<file path="config.mk">
export PLATFORM = ihp-sg13g2
export DESIGN_NAME = mig_app_responder
export DESIGN_NICKNAME = d
export VERILOG_FILES = /design/src/rtl/mig_app_responder.sv
export SDC_FILE = /design/constraint.sdc
export NUM_CORES = 2
export LEC_CHECK = 0
export BUFFER_PORTS_ARGS = -buffer_cell sg13g2_buf_2
export CELL_PAD_IN_SITES_DETAIL_PLACEMENT = 2
export CELL_PAD_IN_SITES_GLOBAL_PLACEMENT = 2
export CORE_AREA = 25 25 939 942
export CTS_CLUSTER_DIAMETER = 60
export CTS_CLUSTER_SIZE = 6
export DETAILED_ROUTE_END_ITERATION = 8
export DIE_AREA = 0 0 964 967
export GPL_ROUTABILITY_DRIVEN = 0
export GPL_TIMING_DRIVEN = 0
export PLACE_DENSITY_LB_ADDON = 0.1
export SYNTH_ARGS = -nofsm -noshare
export SYNTH_HDL_FRONTEND = slang
export SYNTH_SLANG_ARGS = --single-unit
</file>
<file path="constraint.sdc">
create_clock -name ui_clk -period 2.5 [get_ports ui_clk]
set_clock_uncertainty 0.1 [all_clocks]
set_input_delay 0.375 -clock ui_clk [delete_from_list [all_inputs] [get_ports ui_clk]]
set_output_delay 0.375 -clock ui_clk [all_outputs]
set_load 0.005 [all_outputs]
</file>
<file path="src/rtl/mig_app_responder.sv">
// Behavioural stand-in for a MIG user interface: calibration delay,
// write-data FIFO, small byte-maskable memory and fixed-latency reads.
module mig_app_responder #(
    parameter int ADDR_LSB     = 3,
    parameter int MEM_AW       = 4,
    parameter int CALIB_CYCLES = 64,
    parameter int RD_LATENCY   = 4,
    parameter int WDF_DEPTH    = 4
) (
    input  logic         ui_clk,
    input  logic         ui_clk_sync_rst,
    input  logic [27:0]  app_addr,
    input  logic [2:0]   app_cmd,
    input  logic         app_en,
    output logic         app_rdy,
    input  logic [127:0] app_wdf_data,
    input  logic [15:0]  app_wdf_mask,
    input  logic         app_wdf_wren,
    input  logic         app_wdf_end,
    output logic         app_wdf_rdy,
    output logic [127:0] app_rd_data,
    output logic         app_rd_data_valid,
    output logic         app_rd_data_end,
    input  logic         app_ref_req,
    output logic         app_ref_ack,
    input  logic         app_zq_req,
    output logic         app_zq_ack,
    output logic         init_calib_complete,
    output logic         cmd_err
);

    localparam int WORDS = 1 << MEM_AW;
    localparam int CW    = $clog2(CALIB_CYCLES + 1);
    localparam int PW    = (WDF_DEPTH > 1) ? $clog2(WDF_DEPTH) : 1;
    localparam int FW    = $clog2(WDF_DEPTH + 1);

    typedef enum logic [1:0] {CALIB, IDLE, WAIT_WDATA} state_t;

    state_t            state;
    logic [CW-1:0]     calib_cnt;
    logic [127:0]      mem [WORDS];
    logic [143:0]      fifo [WDF_DEPTH];
    logic [PW-1:0]     wr_ptr, rd_ptr;
    logic [FW-1:0]     count;
    logic [MEM_AW-1:0] idx, wait_idx, commit_idx;
    logic [143:0]      head;
    logic [RD_LATENCY-1:0] pv;
    logic [127:0]      pd [RD_LATENCY];
    logic cmd_acc, wr_acc, rd_acc, nop_acc;
    logic push, pop, fifo_empty;
    logic unused_addr;

    assign idx         = app_addr[ADDR_LSB+MEM_AW-1:ADDR_LSB];
    assign unused_addr = ^app_addr;
    assign app_rdy     = (state == IDLE);
    assign app_wdf_rdy = init_calib_complete && (count != FW'(WDF_DEPTH));
    assign fifo_empty  = (count == '0);
    assign cmd_acc     = app_en && app_rdy;
    assign wr_acc      = cmd_acc && (app_cmd == 3'b000);
    assign rd_acc      = cmd_acc && (app_cmd == 3'b001);
    assign nop_acc     = cmd_acc && !wr_acc && !rd_acc;
    assign push        = app_wdf_wren && app_wdf_rdy;
    assign pop         = (wr_acc || state == WAIT_WDATA) && !fifo_empty;
    assign commit_idx  = (state == WAIT_WDATA) ? wait_idx : idx;
    assign head        = fifo[rd_ptr];

    assign app_rd_data_valid = pv[RD_LATENCY-1];
    assign app_rd_data_end   = pv[RD_LATENCY-1];
    assign app_rd_data       = pd[RD_LATENCY-1];

    always_ff @(posedge ui_clk) begin
        if (ui_clk_sync_rst) begin
            state               <= CALIB;
            calib_cnt           <= '0;
            init_calib_complete <= 1'b0;
            wait_idx            <= '0;
        end else begin
            if (!init_calib_complete) calib_cnt <= calib_cnt + CW'(1);
            unique case (state)
                CALIB: if (calib_cnt == CW'(CALIB_CYCLES - 1)) begin
                    state               <= IDLE;
                    init_calib_complete <= 1'b1;
                end
                IDLE: if (wr_acc && fifo_empty) begin
                    state    <= WAIT_WDATA;
                    wait_idx <= idx;
                end
                WAIT_WDATA: if (!fifo_empty) state <= IDLE;
                default: state <= CALIB;
            endcase
        end
    end

    // Pointers wrap explicitly so non-power-of-two depths stay correct.
    always_ff @(posedge ui_clk) begin
        if (ui_clk_sync_rst) begin
            wr_ptr <= '0;
            rd_ptr <= '0;
            count  <= '0;
            for (int i = 0; i < WDF_DEPTH; i++) fifo[i] <= '0;
        end else begin
            if (push) begin
                fifo[wr_ptr] <= {app_wdf_data, app_wdf_mask};
                wr_ptr <= (wr_ptr == PW'(WDF_DEPTH - 1)) ? '0 : wr_ptr + PW'(1);
            end
            if (pop)
                rd_ptr <= (rd_ptr == PW'(WDF_DEPTH - 1)) ? '0 : rd_ptr + PW'(1);
            if (push && !pop)      count <= count + FW'(1);
            else if (pop && !push) count <= count - FW'(1);
        end
    end

    always_ff @(posedge ui_clk) begin
        if (ui_clk_sync_rst) begin
            for (int w = 0; w < WORDS; w++) mem[w] <= '0;
        end else if (pop) begin
            for (int b = 0; b < 16; b++)
                if (!head[b]) mem[commit_idx][8*b +: 8] <= head[16 + 8*b +: 8];
        end
    end

    // Each stage loads data only with its valid, so the output holds.
    always_ff @(posedge ui_clk) begin
        if (ui_clk_sync_rst) begin
            pv <= '0;
            for (int i = 0; i < RD_LATENCY; i++) pd[i] <= '0;
        end else begin
            pv[0] <= rd_acc;
            if (rd_acc) pd[0] <= mem[idx];
            for (int i = 1; i < RD_LATENCY; i++) begin
                pv[i] <= pv[i-1];
                if (pv[i-1]) pd[i] <= pd[i-1];
            end
        end
    end

    always_ff @(posedge ui_clk) begin
        if (ui_clk_sync_rst) begin
            cmd_err     <= 1'b0;
            app_ref_ack <= 1'b0;
            app_zq_ack  <= 1'b0;
        end else begin
            cmd_err     <= nop_acc || (push && !app_wdf_end);
            app_ref_ack <= app_ref_req && init_calib_complete;
            app_zq_ack  <= app_zq_req && init_calib_complete;
        end
    end

endmodule
</file>
# After elaboration in Yosys (flattened, before gate mapping)
# Memories as Yosys holds them, arrays and structs flattened. A register that Yosys moved wholly into a read port is not among the register bits.
# Cells that the tools add are included.
# Widths: inputs -> output; s select.
# totals
reg_bits	28
mem_bits_rw	3136
output_inout_bits	136
word_cells	166
memories	3
# classes
addsub	5
eq_ne	10
n_mux	102
bitwise	4
n_reduce_logical	31
# mem_list
name	depth	width	rd	rd_clocked_by_memory_dff	wr	line	text
mem	16	128	1	0	16	41	logic [127:0] mem [WORDS];
fifo	4	144	1	1	4	42	logic [143:0] fifo [WDF_DEPTH];
pd	4	128	4	0	4	48	logic [127:0] pd [RD_LATENCY];
# ops
op	count
$mux 128	5
$mux 144	1
$reduce_or 144->1	1
$reduce_or 128->1	1
$mux 1	82
$mux 16	1
$mux 2	8
$logic_and 1x1->1	14
$mux 4	2
$add 7x1->7 const B	1
$eq 7x6->1 const B	1
$eq 2x2->1 const B	3
$logic_not 1->1	6
$logic_not 3->1	2
$mux 3	2
$pmux 2 s3	1
$add 2x1->2 const B	2
$ne 2x2->1 const B	2
$or 1x1->1	4
$reduce_and 2->1	2
$add 3x1->3 const B	1
$eq 3x1->1 const B	1
$ne 3x3->1 const B	1
$reduce_and 3->1	1
6 further kinds	7

# Logic depth before layout (Yosys ltp)
# logic_depth
word_depth	10
depth_mapped	12
mapped_depth_nobuf	5

# Worst setup path before layout
# No wires, ideal clock.
# synth_path
path_type	in2reg
from	in app_addr[3]
to	mem mem[15][0]
setup_ns	0.118
arrival_ns	1.334
setup_slack_ns	0.948
path_stages	11
path_buffers	6
path_cell_list	buf_4 -> buf_8 -> nand2_1 -> mux2_1 -> buf_2 -> nor3_2 -> buf_8 -> buf_8 -> nand2_2 -> buf_4 -> mux2_1
# synth_lines
element	line	text
from (decl)	12	input logic [27:0] app_addr,
to (decl)	41	

==> flow_metrics.env <==
export IMPL_fanout_violations=8
export IMPL_root_buffer="buf_16"
export IMPL_fill_cells=51190
export IMPL_io_buffers=145
export IMPL_die_w_um=964
export IMPL_drive_gt1_frac=0.1319
export IMPL_metal2Wirelength_um=467800
export IMPL_rsz0062_at_grt="false"
export IMPL_holdPathStages=2
export IMPL_initial_core_util=0.3488
export IMPL_num_vias=111500
export IMPL_crit_path_frequent_cell="buf_2"
export IMPL_place_hpwl_um=766400
export IMPL_fin_nets=18820
export IMPL_dr_pass1_iters=5
export IMPL_violations="fanout limit, setup timing"
export IMPL_rrSetupSlack_ns=0.09
export IMPL_hold_end="pd[0][360]$_SDFFCE_PN0P_"
export IMPL_drcViolationCount=0
export IMPL_rows=242
export IMPL_yosys_warnings=1
export IMPL_slew_viol_final=0
export IMPL_grt_usage=0.1320
export IMPL_gr_total_overflow=0
export IMPL_arrival_ns=3.07
export IMPL_final_cell_area_um2=366700
export IMPL_fin_crit_ns=2.743
export IMPL_hold_worst_slack_ns=0.1742
export IMPL_crit_type="primary input to register"
export IMPL_setup_slack_ns=-0.2432
export IMPL_core_area_um2=835600
export IMPL_maxSlewHeadroom=0.5850
export IMPL_io_pins=318
export IMPL_cts_max_level=7
export IMPL_status="finished, violations left"
export IMPL_dr_wl_metal4_um=24880
export IMPL_synth_cell_area_um2=291400
export IMPL_cts_tree="built"
export IMPL_cpPeakStageDelay_ns=0.45
export IMPL_tapcell_inserted=0
export IMPL_clock_sinks=3166
export IMPL_clkLatencyLatePin_ns=0.59
export IMPL_hold_class="register to register"
export IMPL_critPathSlowestCell="a22oi_1"
export IMPL_antenna_found_initial=49
export IMPL_r2r_worst_path_cells=12
export IMPL_areaGrowthSynthToFinish_pct=25.84
export IMPL_p_per_area_nw_per_um2=392.1
export IMPL_dp_slack_ns=-2.249
export IMPL_vias_per_cell=5.885
export IMPL_grt_max_degree=17
export IMPL_vdd_drop_max_mv=49.52
export IMPL_reg2reg_to="pd[0][13]$_SDFFCE_PN0P_"
export IMPL_clk_path_buf_depth=5
export IMPL_numCtsBuffers=784
export IMPL_clkSlewWorstSetupHoldPaths_ns=0.02
export IMPL_path_cells="buf_2 -> buf_4 -> buf_2 -> buf_2 -> buf_4 -> buf_4 -> buf_4 -> nor2_1 -> buf_2 -> buf_2 -> a22oi_1 -> nand2_1"
export IMPL_hold_violations=0
export IMPL_setup_viol=105
export IMPL_grt_pass1_vias=123800
export IMPL_yosysSeqAreaShare=0.5322
export IMPL_worstPathRequired_ns=2.83
export IMPL_min_from="pd[0][232]$_SDFFCE_PN0P_"
export IMPL_endpoint_kind="register"
export IMPL_power_leakage_nw=31540
export IMPL_placed_area_um2=322100
export IMPL_mostFrequentLayoutCells="dfrbpq_1 (3,166), tiehi (3,166), mux2_1 (2,070)"
export IMPL_cap_violations=0
export IMPL_synthCells=13420
export IMPL_wl_um=980100
export IMPL_cp_max_fo=8
export IMPL_die_area_um2=932200
export IMPL_ys_ff_latch=3166
export IMPL_cp_start_kind="primary input"
export IMPL_fmax_mhz=364.5
export IMPL_period_share=1.097
export IMPL_wl_metal3_um=484400
export IMPL_die_y_um=967
export IMPL_fin_tns_setup_ns=-7.671
export IMPL_r2r_start="state[1]$_SDFFE_PP0P_"
export IMPL_avgSynthCellArea_um2=21.72
export IMPL_ys_types=40
export IMPL_grt_pass1_wl_um=1293000
export IMPL_post_drt_wl_per_cell_um=51.73
export IMPL_first_iter_violations=6082
export IMPL_worstMarginPinSlew_ns=1.041
export IMPL_synth_top_flop_cell="dfrbpq_1"
export IMPL_ant_nets=0
[critical path, delay by kind of cell]
family                 cells  cell delay (ns)
buffers and inverters      9             2.04
AOI/OAI and AO/OA          1             0.45
and+or+nand+nor            2             0.18
[layout make-up]
class | instances | area, µm² | share of cell area
Antenna cell | 50 | 272.2 | 0.0007421
Inverter | 154 | 840.1 | 0.002291
Clock buffer | 862 | 38560 | 0.1051
Timing Repair Buffer | 1261 | 12160 | 0.03315
Multi-Input combinational cell | 8402 | 113700 | 0.3101
Sequential cell | 3166 | 155100 | 0.4229
Clock inverter | 186 | 1170 | 0.003191
Buffer | 1698 | 21940 | 0.05983
Tie cell | 3166 | 22980 | 0.06265
[how the worst max path moves through the flow]
stage / depth (start not counted) / end / startpoint
final: 12 / pd[0][110]$_SDFFCE_PN0P_ / app_addr[4]
after floorplan: 11 / mem[15][0]$_SDFFCE_PN0P_ / app_addr[3]
after CTS: 11 / pd[0][55]$_SDFFCE_PN0P_ / state[1]$_SDFFE_PP0P_
after detailed placement: 12 / pd[0][86]$_SDFFCE_PN0P_ / app_addr[4]
after global placement: 7 / pd[0][71]$_SDFFCE_PN0P_ / app_addr[5]
after global routing: 11 / mem[5][6]$_SDFFCE_PN0P_ / register
[through the flow]
stage / cells / power [mW] / util
after floorplan: 16590 / 71.42 / -
after global placement: 16730 / 72.83 / 0.3779
after detailed placement: 17600 / 73.18 / 0.3854
after CTS: 18890 / 143.8 / 0.4381
after global routing: 18900 / 146.4 / 0.4386
final: 18950 / 143.8 / 0.4389
[per-layer routing]
layer   part of all wire  track usage  vias to the layer above
Metal4             0.025     0.003610                       78
Metal2              0.48       0.2864                    53270
Metal1                 -            -                    56500
Metal5            0.0030    0.0009163                        -
Metal3              0.49       0.2401                     1638
[kinds of logic after synthesis]
family          after synthesis  synth area share
xor+xnor                     10         0.0004981
simple gates               4416            0.1333
other cells                   1        0.00002490
compound gates             1250           0.04169
buf+inv                    1852           0.07759
flops                      3166            0.5322
mux                        2726            0.2146
[sequential cells by signal, summed over array words and instances (netlist names), named ones only]
name	cells
init_calib_complete	1
fifo	576
pd	512
state	2
pv	4
cmd_err	1
app_ref_ack	1
mem	2048
wr_ptr	2
wait_idx	4
calib_cnt	7
app_zq_ack	1
rd_ptr	2
count	3
[report_power, final]
group	internal, mW	switching, mW
combinational	1.52	2.77
sequential	68.7	0.00138
clock	49.6	21.2
total	120	24.0
[cell usage after synthesis (3+ instances only)]
master,n,share of area
nor2b_1,2057,0.064
nor3_2,16,0.00090
buf_4,249,0.012
or2_1,121,0.0038
o21ai_1,435,0.014
dfrbpq_1,3166,0.53
a21oi_2,17,0.00085
mux4_1,656,0.086
and2_1,7,0.00022
buf_2,369,0.011
nor4_1,4,0.00015
mux2_1,2070,0.13
buf_1,693,0.017
nand2_2,220,0.0082
nand4_1,3,0.00011
buf_8,357,0.029
buf_16,30,0.0047
inv_1,153,0.0029
nand2_1,999,0.025
xnor2_1,6,0.00030
a22oi_1,397,0.015
a21oi_1,398,0.012
xor2_1,4,0.00020
nand3_1,125,0.0039
nor2_1,19,0.00047
nor4_2,5,0.00037
nand2b_1,826,0.026
[timing repair]
action | CTS | global route
pin swaps | 7 | 11
hold buffers | 237 | 0
endpoints found under the setup margin | 1673 | 584
gates resized for setup | 136 | 68
setup buffers | 3 | 8
endpoints found under the hold margin | 588 | 0
Power figures use the tool's default switching activity.
